**src/rtl/regfile_wr_arbiter.sv**
```systemverilog
// regfile_wr_arbiter
//   Shares the register file's single write port between two writeback
//   sources. Each requester owns a one-entry pending slot behind a
//   valid/ready handshake. A round-robin arbiter (with an age override for
//   same-address collisions) drains one slot per cycle into a registered
//   write stage that drives Write_Reg/W_Addr/W_Data.
//
//   Optional feature: define REGFILE_BYPASS_EN to forward the in-flight
//   write stage to the read ports; otherwise the read data passes through.
//
// Ports
//   clk, reset                      rising-edge clock, synchronous active-high reset
//   req_valid_x/addr_x/data_x       requester x write offer
//   req_ready_x                     slot x can accept this cycle
//   Write_Reg, W_Addr, W_Data       registered register-file write port
//   grant                           one-hot slot drained this cycle (combinational)
//   R_Addr_A/B, rf_data_a/b         read addresses and raw register-file read data
//   rd_data_a/b                     read data seen by consumers
module regfile_wr_arbiter #(
    parameter int unsigned ADDR_W = 5,
    parameter int unsigned DATA_W = 32
) (
    input  logic              clk,
    input  logic              reset,
    input  logic              req_valid_0,
    input  logic [ADDR_W-1:0] req_addr_0,
    input  logic [DATA_W-1:0] req_data_0,
    output logic              req_ready_0,
    input  logic              req_valid_1,
    input  logic [ADDR_W-1:0] req_addr_1,
    input  logic [DATA_W-1:0] req_data_1,
    output logic              req_ready_1,
    output logic              Write_Reg,
    output logic [ADDR_W-1:0] W_Addr,
    output logic [DATA_W-1:0] W_Data,
    output logic [1:0]        grant,
    input  logic [ADDR_W-1:0] R_Addr_A,
    input  logic [ADDR_W-1:0] R_Addr_B,
    input  logic [DATA_W-1:0] rf_data_a,
    input  logic [DATA_W-1:0] rf_data_b,
    output logic [DATA_W-1:0] rd_data_a,
    output logic [DATA_W-1:0] rd_data_b
);

    // Pending slots
    logic              slot_valid_0_q, slot_valid_0_d;
    logic              slot_valid_1_q, slot_valid_1_d;
    logic [ADDR_W-1:0] slot_addr_0_q, slot_addr_1_q;
    logic [DATA_W-1:0] slot_data_0_q, slot_data_1_q;

    // rr_q: slot favoured when both compete with different addresses.
    // age_q: index of the older slot when both are valid.
    logic rr_q, rr_d;
    logic age_q, age_d;

    // Write stage
    logic              write_reg_q, write_reg_d;
    logic [ADDR_W-1:0] w_addr_q, w_addr_d;
    logic [DATA_W-1:0] w_data_q, w_data_d;

    logic              load_0, load_1;
    logic              stay_0, stay_1;
    logic              both_valid;
    logic              gsel;
    logic              any_grant;
    logic [ADDR_W-1:0] g_addr;
    logic [DATA_W-1:0] g_data;

    // Arbitration looks only at slot state, never at incoming requests.
    always_comb begin
        grant      = 2'b00;
        gsel       = 1'b0;
        both_valid = slot_valid_0_q && slot_valid_1_q;
        if (both_valid) begin
            // Same destination: older write must land first.
            gsel  = (slot_addr_0_q == slot_addr_1_q) ? age_q : rr_q;
            grant = gsel ? 2'b10 : 2'b01;
        end else if (slot_valid_0_q) begin
            gsel  = 1'b0;
            grant = 2'b01;
        end else if (slot_valid_1_q) begin
            gsel  = 1'b1;
            grant = 2'b10;
        end
    end

    assign any_grant = |grant;
    assign g_addr    = gsel ? slot_addr_1_q : slot_addr_0_q;
    assign g_data    = gsel ? slot_data_1_q : slot_data_0_q;

    // A draining slot can refill in the same cycle.
    assign req_ready_0 = !slot_valid_0_q || grant[0];
    assign req_ready_1 = !slot_valid_1_q || grant[1];

    assign load_0 = req_valid_0 && req_ready_0;
    assign load_1 = req_valid_1 && req_ready_1;
    // Slot keeps its current (older) contents across the edge.
    assign stay_0 = slot_valid_0_q && !grant[0];
    assign stay_1 = slot_valid_1_q && !grant[1];

    always_comb begin
        slot_valid_0_d = load_0 || stay_0;
        slot_valid_1_d = load_1 || stay_1;

        rr_d = both_valid ? ~gsel : rr_q;

        age_d = age_q;
        if (load_0 && load_1) begin
            age_d = 1'b0;          // simultaneous load: slot 0 counts as older
        end else if (stay_0 && load_1) begin
            age_d = 1'b0;
        end else if (stay_1 && load_0) begin
            age_d = 1'b1;
        end

        write_reg_d = 1'b0;
        w_addr_d    = w_addr_q;
        w_data_d    = w_data_q;
        if (any_grant) begin
            // Register 0 is hard-wired zero: drain the slot but suppress the write.
            write_reg_d = (g_addr != '0);
            w_addr_d    = g_addr;
            w_data_d    = g_data;
        end
    end

    always_ff @(posedge clk) begin
        if (reset) begin
            slot_valid_0_q <= 1'b0;
            slot_valid_1_q <= 1'b0;
            rr_q           <= 1'b0;
            age_q          <= 1'b0;
            write_reg_q    <= 1'b0;
            w_addr_q       <= '0;
            w_data_q       <= '0;
        end else begin
            slot_valid_0_q <= slot_valid_0_d;
            slot_valid_1_q <= slot_valid_1_d;
            rr_q           <= rr_d;
            age_q          <= age_d;
            write_reg_q    <= write_reg_d;
            w_addr_q       <= w_addr_d;
            w_data_q       <= w_data_d;
        end
    end

    // Slot payloads need no reset; they are qualified by the valids.
    always_ff @(posedge clk) begin
        if (load_0) begin
            slot_addr_0_q <= req_addr_0;
            slot_data_0_q <= req_data_0;
        end
        if (load_1) begin
            slot_addr_1_q <= req_addr_1;
            slot_data_1_q <= req_data_1;
        end
    end

    assign Write_Reg = write_reg_q;
    assign W_Addr    = w_addr_q;
    assign W_Data    = w_data_q;

`ifdef REGFILE_BYPASS_EN
    // Only the write stage is forwarded; pending slots are not yet architectural.
    logic fwd_a, fwd_b;
    assign fwd_a     = write_reg_q && (w_addr_q != '0) && (R_Addr_A == w_addr_q);
    assign fwd_b     = write_reg_q && (w_addr_q != '0) && (R_Addr_B == w_addr_q);
    assign rd_data_a = fwd_a ? w_data_q : rf_data_a;
    assign rd_data_b = fwd_b ? w_data_q : rf_data_b;
`else
    assign rd_data_a = rf_data_a;
    assign rd_data_b = rf_data_b;
`endif

endmodule
```
**config.mk**
```make
export PLATFORM = asap7
export DESIGN_NAME = regfile_wr_arbiter
export DESIGN_NICKNAME = d
export VERILOG_FILES = /design/src/rtl/regfile_wr_arbiter.sv
export SDC_FILE = /design/constraint.sdc
export NUM_CORES = 1
export LEC_CHECK = 0
export BUFFER_PORTS_ARGS = -buffer_cell BUFx4_ASAP7_75t_R
export CORE_MARGIN = 1
export CORE_UTILIZATION = 35
export CORNER = TC
export DETAILED_ROUTE_END_ITERATION = 8
export PLACE_DENSITY = 0.63
export SYNTH_ARGS = -nofsm -noshare
export SYNTH_HDL_FRONTEND = slang
export SYNTH_SLANG_ARGS = --single-unit
```
**constraint.sdc**
```tcl
# times in ps, capacitances in fF
create_clock -name clk -period 440 [get_ports clk]
set_clock_uncertainty 5 [all_clocks]
set_input_delay 44 -clock clk [delete_from_list [all_inputs] [get_ports clk]]
set_output_delay 44 -clock clk [all_outputs]
set_load 1 [all_outputs]
```
==> results.toml, run 1 <==
[run_status]
status = "complete, no violations"

[die]
start_util_pct = 35.9
core_um2 = 209
die_area_um2 = 276
die_h_um = 16.6
dieWidth_um = 16.6
placementRows = 53
ios = 258

[route]
wl_m4_um = 122
route.detailed.drc = 0
final_antenna_net_count = 0
viasPerCell = 6.19
m3_length_um = 725
firstDrtPassIters = 3
routed_wl_um = 1570
drt_iter0_drc = 90
wire_per_inst_um = 1.85
via_count = 5246
wl_m2_um = 601

[sta]
tightestPinTransition_ps = 149
rsz0062_at_grt = "false"
period_needed_ps = 426
setup_tns_ps = 0
fmax_ghz = 2.35
maxSlewHeadroom_pct = 53.5
fin_crit_sh_pct = 96.8
setup_viol = 0
hold_viol_final = 0
report.final.slew_viol_count = 0

[worst_hold_path]
hold_depth = 4
hold_end = "slot_valid_1_q"
hp-class = "in -> reg"
hp-start = "reset"

[layout]
fin_nets = 882
area_delta_synth_final_pct = 26.1
fin_util_pct = 45.3
drive_gt1_share_pct = 40.1
diodes = 0

[power_and_ir_drop]
switching_power_w = 0.000210
comb_power_share_pct = 16.3
p_sw_share_pct = 23.4
power.leakage_nw = 83.4
pwr-share-clk_pct = 42.3
internal-power_w = 0.000689
ir_drop_mv = 2.71
power.density_nw_per_um2 = 9520
p_seq_share_pct = 41.4

[critical_path]
r2r_start = "slot_addr_1_q[3]"
worst_ep_arrival_time_ps = 377
crit_type = "reg -> out"
cp_top_family = "simple AND/OR/NAND/NOR gates"
path_max_fanout = 10
crit_chain = "XOR2x2 > OR5x1 > AND3x1 > OR3x1 > INVx2 > BUFx4"
reg2reg_slack_ps = 60
crit_path_start_kind = "flip-flop"
worstReg2RegEnd = "slot_data_0_q[22]"
rr_worst_depth = 7
cpPeakStageDelay_ps = 70
slowest_stage = "DFFHQNx1"
path_buf_inv = 2
end_kind = "output port"
worstPathRequired_ps = 391

[cts]
cts_tree = "built"
clk_path_buf_depth = 2
path_clk_slew_ps = 16
clkSinkCount = 116
cts-root-buf = "BUFx4"
numCtsBuffers = 17
clk_latency_ps = 83
post_cts.repair.setup_buffers = 0
h-tree-depth = 4

[global_route]
grt_max_degree = 41
grt_first_pass_wirelength_um = 2510
grt-ovfl-total = 0
groute.usage.overall_pct = 7.06
grt_pass1_vias = 5346

[logic_synthesis]
synth_seq_cells = 116
netlist_area_um2 = 74.9
ys_seq_area_share_pct = 45.2
yosys_warnings = 1
syn_inst = 598
synth_area_per_cell_um2 = 0.125
syn_nets = 750
synthDistinctLibCells = 23

[placed_design]
dp_hpwl_um = 1080
gp_congestion = 0.515
io_buffers = 119

[flow_run]
maxCapViolCount = 0
cell families (layout without fill, tap and decap cells):
family	after synthesis	after routing	share of synthesized area, %
buf+inv	184	327	16.4
flops	116	116	45.2
simple gates	167	167	19.7
compound gates	121	121	16.6
xor+xnor	10	10	2.14
through the flow:
step                power, W  std cells  worst slack, ps  area (um2)  hold WS [ps]
floorplan           0.000484        598              117        74.9          33.7
global placement    0.000515        737             67.8        83.0          58.2
detailed placement  0.000516        737             62.5        83.0          58.8
CTS                 0.000904        844             8.61        94.2          1.29
global route        0.000923        847            0.126        94.4         0.275
finish              0.000899        847             14.2        94.4          3.68
layout make-up:
| cell class | count | area (um2) |
|---|---|---|
| Sequential cell | 116 | 33.8 |
| Inverter | 85 | 3.73 |
| Multi-Input combinational cell | 298 | 28.8 |
| Clock buffer | 26 | 5.28 |
| Fill cell | 1048 | 114 |
| Timing Repair Buffer | 212 | 19.4 |
| Tap cell | 106 | 3.09 |
| Clock inverter | 4 | 0.321 |
power groups by stage:
| stage | logic (W) | registers [W] | clock network [W] |
|---|---|---|---|
| after floorplan | 0.000105 | 0.000379 | 0 |
| after global placement | 0.000134 | 0.000380 | 0 |
| after detailed placement | 0.000136 | 0.000381 | 0 |
| after CTS | 0.000148 | 0.000373 | 0.000384 |
| after global routing | 0.000155 | 0.000374 | 0.000394 |
| final | 0.000147 | 0.000372 | 0.000381 |
layer usage:
metal  vias up  global-route usage, %  part of all wire (%)
M1        2141                      -                     -
M2        2647                   14.3                    38
M3         261                   14.0                    46
M4         167                   2.60                   7.8
M5          30                   3.44                   7.0
M6           0                  0.496                  0.38
M7           -                      0                     0
flip-flops by register name, summed over array words and instances, names as in the netlist:
register        flops
rr_q                1
slot_data_0_q      32
W_Data             32
slot_addr_0_q       5
slot_valid_0_q      1
W_Addr              5
slot_addr_1_q       5
slot_data_1_q      32
slot_valid_1_q      1
age_q               1
Write_Reg           1
cells in the mapped netlist (all sizes together):
library cell | number | area, um2
OA21 | 39 | 3.98
OR3 | 1 | 0.0875
DFFHQN | 116 | 33.8
NAND2 | 115 | 10.1
AND4 | 1 | 0.102
AND3 | 42 | 3.67
AO21 | 39 | 3.41
XOR2 | 5 | 0.802
OR2 | 2 | 0.175
INV | 85 | 3.73
AOI21 | 1 | 0.117
AOI211 | 1 | 0.175
AND5 | 3 | 0.350
BUF | 99 | 8.53
AO32 | 38 | 4.43
OR5 | 1 | 0.117
XNOR2 | 5 | 0.802
OA211 | 3 | 0.350
NOR2 | 2 | 0.175
worst max path at each step:
stage	from	endpoint	slack [ps]	depth (start not counted)
4_1_cts	slot_addr_1_q[3]	req_ready_1	9	6
6_report	slot_addr_1_q[3]	grant[1]	14	6
5_1_grt	slot_addr_1_q[3]	grant[1]	0.1	6
3_5_place_dp	slot_addr_1_q[0]	slot_data_0_q[22]	63	7
3_3_place_gp	slot_addr_1_q[0]	W_Data[21]	68	7
2_1_floorplan	slot_addr_0_q[0]	grant[1]	117	7
cell usage in the layout (no fill, tap or decap):
cell      count
BUFx4       120
DFFHQNx1    116
NAND2x1     115
INVx1        84
BUFx2        81
AND3x1       42
AO21x1       39
OA21x2       39
AO32x1       38
BUFx10       19
BUFx3         8
XNOR2x2       5
XOR2x2        5
BUFx4f        4
BUFx6f        4
AND5x1        3
OA211x2       3
INVx3         3
OR2x2         2
NOR2x1        2
BUFx24        2
OR5x1         1
AND4x1        1
OR3x1         1
INVx2         1
AOI21x1       1
AOI211x1      1
INVx5         1
repair_timing:
item                                    in CTS  in global routing
endpoints found under the setup margin       0                  1
resized for setup                            0                  1
endpoints found under the hold margin       77                  3
hold buffers                                77                  3
worst register-to-register path: cells and delay by family, from the launching register on:
family	cells	stage delay, ps
AOI/OAI and AO/OA	2	67
xor gates and xnor gates	1	38
buffers and inverters	1	46
DFF	1	70
and+or+nand+nor	3	138
Note: power is estimated with default switching activity, not from simulation.
==> run 2: changes to the inputs <==
--- a/config.mk
+++ b/config.mk
@@ -10,7 +10,7 @@
 export CORE_UTILIZATION = 35
 export CORNER = TC
 export DETAILED_ROUTE_END_ITERATION = 8
-export PLACE_DENSITY = 0.63
+export PLACE_DENSITY = 0.7
 export SYNTH_ARGS = -nofsm -noshare
 export SYNTH_HDL_FRONTEND = slang
 export SYNTH_SLANG_ARGS = --single-unit
==> run 2 against run 1 <==
Utilization is 0.37 points higher. Routed wire length fell by 3.0%. Combinational power hardly changed. Hold slack improved by 1.7 ps. Highest routed layer unchanged.
==> results.toml, run 2 (synthesis gave the netlist of run 1 again) <==
[critical_path]
cp_top_family = "buffers and inverters"
path_buf_inv = 2
worstReg2RegEnd = "slot_data_0_q[21]"
cpPeakStageDelay_ps = 72
rr_worst_depth = 7
worst_ep_arrival_time_ps = 374
crit_chain = "XOR2x2 > OR5x1 > NAND2x1 > AO21x1 > BUFx6f > BUFx4"
path_max_fanout = 41
slowest_stage = "DFFHQNx2"
reg2reg_slack_ps = 60
r2r_start = "slot_addr_0_q[0]"
crit_type = "reg -> out"
end_kind = "output port"
crit_path_start_kind = "flip-flop"
worstPathRequired_ps = 391

[sta]
maxSlewHeadroom_pct = 55.0
setup_tns_ps = 0
rsz0062_at_grt = "false"
hold_viol_final = 0
tightestPinTransition_ps = 144
fin_crit_sh_pct = 96.1
period_needed_ps = 423
fmax_ghz = 2.36
setup_viol = 0
layout_setup_ws_ps = 17.0
report.final.slew_viol_count = 0

[cts]
clk_latency_ps = 83
post_cts.repair.setup_buffers = 0
cts-root-buf = "BUFx4"
clkSinkCount = 116
clk_path_buf_depth = 2
numCtsBuffers = 17
cts_tree = "built"
h-tree-depth = 4
path_clk_slew_ps = 14

[placed_design]
post-place-ws_ps = 75.0
gp_congestion = 0.508
io_buffers = 119
dp_hpwl_um = 976

[route]
final_antenna_net_count = 0
routed_wl_um = 1520
firstDrtPassIters = 3
m3_length_um = 694
wl_m4_um = 107
wl_m2_um = 616
route.detailed.drc = 0
viasPerCell = 6.14
via_count = 5280
drt_iter0_drc = 89
wire_per_inst_um = 1.77

[global_route]
groute.usage.overall_pct = 6.89
grt-ovfl-total = 0
grt_first_pass_wirelength_um = 2450
grt_pass1_vias = 5161
grt_max_degree = 75

[die]
die_area_um2 = 276
core_um2 = 209
start_util_pct = 35.9
ios = 258
placementRows = 53
dieWidth_um = 16.6
die_h_um = 16.6

[power_and_ir_drop]
power.density_nw_per_um2 = 9390
ir_drop_mv = 3.75
power.leakage_nw = 84.0

[worst_hold_path]
hold_end = "slot_valid_1_q"
hp-class = "in -> reg"
hold_depth = 4
hp-start = "reset"

[layout]
mostFrequentLayoutCells = "120 x BUFx4, 115 x DFFHQNx1, 115 x NAND2x1"
diodes = 0
area_delta_synth_final_pct = 27.1
drive_gt1_share_pct = 41.2
fin_nets = 893
final_common_cell = "BUFx4"

[run_status]
status = "complete, no violations"

[flow_run]
maxCapViolCount = 0
==> run 2: changes by cell type in the layout (fill, tap and decap cells not counted), moves of 2 or more <==
cell	change
BUFx2	+15
BUFx10	+2
BUFx3	-3
INVx3	+2
==> run 2: area by class of cell <==
type	count	area (um2)
clock buffers	28	5.28
clock inverters	4	0.292
fillers	1011	113
inverters	85	3.75
multi-input cells	298	28.8
flip-flops and latches	116	33.8
well taps	106	3.09
repair buffers	223	20.1
==> run 2: through the flow <==
step	hold slack [ps]	power, W	utilization [%]	cell area [um2]	cells
after CTS	0.0638	0.000899	45.0	94.0	844
final	5.36	0.000894	45.6	95.2	860
after global placement	57.9	0.000514	39.6	82.6	733
after global routing	-0.285	0.000919	45.6	95.2	860
after floorplan	33.7	0.000484	-	74.9	598
after detailed placement	58.5	0.000515	39.6	82.6	733
==> run 2: report_power, final <==
part	leakage [nW]	total [W]	internal, W	switching, W
clock	8.03	0.000375	0.000245	0.000130
combinational	49.5	0.000147	0.0000890	0.0000578
sequential	26.5	0.000373	0.000351	0.0000219
==> run 2: per-layer routing <==
metal	vias up	global-route usage [%]	share of wire, %
M6	0	0.496	0.33
M5	40	2.87	6.2
M4	179	2.60	7.0
M7	-	0	0
M1	2165	-	-
M2	2658	15.0	41
M3	238	13.1	46
==> run 2: worst max-delay path by stage <==
stage | from | to | slack (ps) | cells after the start
6_report | slot_addr_0_q[0] | req_ready_1 | 17 | 6
3_3_place_gp | slot_addr_0_q[0] | req_ready_1 | 77 | 6
5_1_grt | slot_addr_1_q[0] | req_ready_1 | 0.6 | 6
4_1_cts | slot_addr_0_q[0] | req_ready_1 | 3 | 6
3_5_place_dp | slot_addr_0_q[0] | req_ready_1 | 75 | 6
2_1_floorplan | slot_addr_0_q[0] | grant[1] | 117 | 7
==> run 2: timing repair <==
| action | CTS | global route |
|---|---|---|
| endpoints found under the hold margin | 77 | 16 |
| gates resized for setup | 3 | 3 |
| setup endpoints to repair | 1 | 2 |
| hold buffers | 79 | 16 |
| cloned | 0 | 0 |
==> run 2: worst register-to-register path, stage delays in order, from the launching register on <==
cell and delay [ps]:
DFFHQNx2 72, XOR2x2 34, OR5x1 56, AO32x1 43, OR2x2 29, BUFx10 36
NAND2x1 64, OA21x2 26
==> run 3: changes to the inputs <==
--- a/config.mk
+++ b/config.mk
@@ -5,11 +5,13 @@
 export SDC_FILE = /design/constraint.sdc
 export NUM_CORES = 1
 export LEC_CHECK = 0
+export ABC_CLOCK_PERIOD_IN_PS = 440
 export BUFFER_PORTS_ARGS = -buffer_cell BUFx4_ASAP7_75t_R
 export CORE_MARGIN = 1
 export CORE_UTILIZATION = 35
 export CORNER = TC
 export DETAILED_ROUTE_END_ITERATION = 8
+export MAX_ROUTING_LAYER = M5
 export PLACE_DENSITY = 0.7
 export SYNTH_ARGS = -nofsm -noshare
 export SYNTH_HDL_FRONTEND = slang
==> run 3 against run 2 <==
Hold slack got worse by 1.2 ps. Combinational power about the same. Die area unchanged. Total power decreased by 0.37%. Sequential share of layout area increased by 0.11 points. Sequential cell count unchanged. Cell count decreased by 0.47%. Maximum frequency decreased by 0.51%. First-iteration DRC count increased by 13%. Critical endpoint unchanged.
==> results.toml, run 3 (synthesis gave the netlist of run 1 again) <==
[critical_path]
crit_type = "reg -> out"
end_kind = "output port"
crit_path_start_kind = "flip-flop"
worstPathRequired_ps = 391
slowest_stage = "DFFHQNx1"
cpPeakStageDelay_ps = 73
reg2reg_slack_ps = 55
r2r_start = "slot_addr_0_q[3]"
worstReg2RegEnd = "slot_data_0_q[20]"
crit_chain = "XOR2x2 > OR5x1 > NAND2x1 > AO21x1 > BUFx6f > BUFx4"
rr_worst_depth = 7
path_max_fanout = 41
worst_ep_arrival_time_ps = 376

[power_and_ir_drop]
pwr-share-clk_pct = 41.7
p_total_w = 0.000891
ir_drop_mv = 2.72
p_sw_share_pct = 23.6
p_seq_share_pct = 41.8
power.density_nw_per_um2 = 9390
switching_power_w = 0.000210
internal-power_w = 0.000681
power.leakage_nw = 83.7
comb_power_share_pct = 16.5

[cts]
post_cts.repair.setup_buffers = 0
cts_tree = "built"
clkSinkCount = 116
cts-root-buf = "BUFx4"
numCtsBuffers = 17
h-tree-depth = 4
path_clk_slew_ps = 14
clk_latency_ps = 83
clk_path_buf_depth = 2

[global_route]
grtUsagem2_pct = 15.0
grt_max_degree = 75
busiest_layer = "M2"
groute.usage.overall_pct = 8.92
grt_use_m3_pct = 12.8
grt-ovfl-total = 0
grt_pass1_vias = 5119
m4_usage_pct = 3.07
grt_first_pass_wirelength_um = 2450

[sta]
hold_viol_final = 0
report.final.slew_viol_count = 0
setup_viol = 0
period_needed_ps = 425
maxSlewHeadroom_pct = 55.2
rsz0062_at_grt = "false"
fmax_ghz = 2.35
hold_slack_ps = 4.17
fin_crit_sh_pct = 96.6
layout_setup_ws_ps = 14.8
tightestPinTransition_ps = 143
setup_tns_ps = 0

[route]
viasPerCell = 6.17
final_antenna_net_count = 0
routed_wl_um = 1530
wire_per_inst_um = 1.79
firstDrtPassIters = 3
via_count = 5278
route.detailed.drc = 0
drt_iter0_drc = 101

[worst_hold_path]
hold_depth = 4
hp-start = "reset"
hp-class = "in -> reg"
hold_end = "slot_valid_1_q"

[die]
ios = 258
die_area_um2 = 276
placementRows = 53
core_um2 = 209
die_h_um = 16.6
start_util_pct = 35.9
dieWidth_um = 16.6

[layout]
drive_gt1_share_pct = 40.9
final_common_cell = "BUFx4"
area_delta_synth_final_pct = 26.7
fin_nets = 890
seq_area_um2 = 33.8
stdcell_count = 856
fill_cells = 1043
multi_input_area_um2 = 28.8
mostFrequentLayoutCells = "120 x BUFx4, 115 x DFFHQNx1, 115 x NAND2x1"
diodes = 0

[placed_design]
dp_cells = 733
gp_congestion = 0.532
dp_hpwl_um = 980
io_buffers = 119
post-place-ws_ps = 74.9

[run_status]
status = "complete, no violations"

[flow_run]
maxCapViolCount = 0
run 3: how the worst max path moves through the flow:
stage                      from          end  cells after the start
2_1_floorplan  slot_addr_0_q[0]     grant[1]                      7
3_3_place_gp   slot_addr_0_q[0]  req_ready_1                      6
3_5_place_dp   slot_addr_0_q[0]  req_ready_1                      6
4_1_cts        slot_addr_0_q[0]  req_ready_1                      6
5_1_grt        slot_addr_1_q[0]  req_ready_1                      6
6_report       slot_addr_0_q[3]  req_ready_1                      6
run 3: final cells by class:
class / instances / share of cell area [%]
repair buffers: 220 / 21.0
well taps: 106 / 3.26
flip-flops and latches: 116 / 35.7
clock inverters: 4 / 0.338
multi-input cells: 298 / 30.4
inverters: 85 / 3.95
clock buffers: 27 / 5.44
run 3: metal layers:
metal | wire length [um] | share of wire [%]
M3 | 693 | 45
M2 | 635 | 41
M5 | 89 | 5.8
M6 | 0 | 0
M7 | 0 | 0
M4 | 114 | 7.4
run 3: what timing repair did:
action | CTS | global route
hold buffers | 78 | 14
hold endpoints to repair | 77 | 14
setup endpoints to repair | 1 | 2
resized for setup | 3 | 3
pin swaps | 0 | 0
run 3: power by group through the flow:
stage / registers [W] / clock network, W / logic [W]
final: 0.000373 / 0.000372 / 0.000147
after global routing: 0.000374 / 0.000387 / 0.000155
after CTS: 0.000373 / 0.000377 / 0.000146
after detailed placement: 0.000381 / 0 / 0.000134
after global placement: 0.000381 / 0 / 0.000133
after floorplan: 0.000379 / 0 / 0.000105
run 3: per-stage QoR:
step | util [%] | area [um2]
detailed placement | 39.6 | 82.6
global route | 45.5 | 94.9
global placement | 39.6 | 82.6
floorplan | - | 74.9
CTS | 45.0 | 93.8
finish | 45.5 | 94.9
run 3: critical path: cells and delay by family, from the launching register on:
kind            cells  cell delay [ps]
compound gates      1               29
simple gates        2               75
buf+inv             2               77
flops               1               73
xor+xnor            1               33
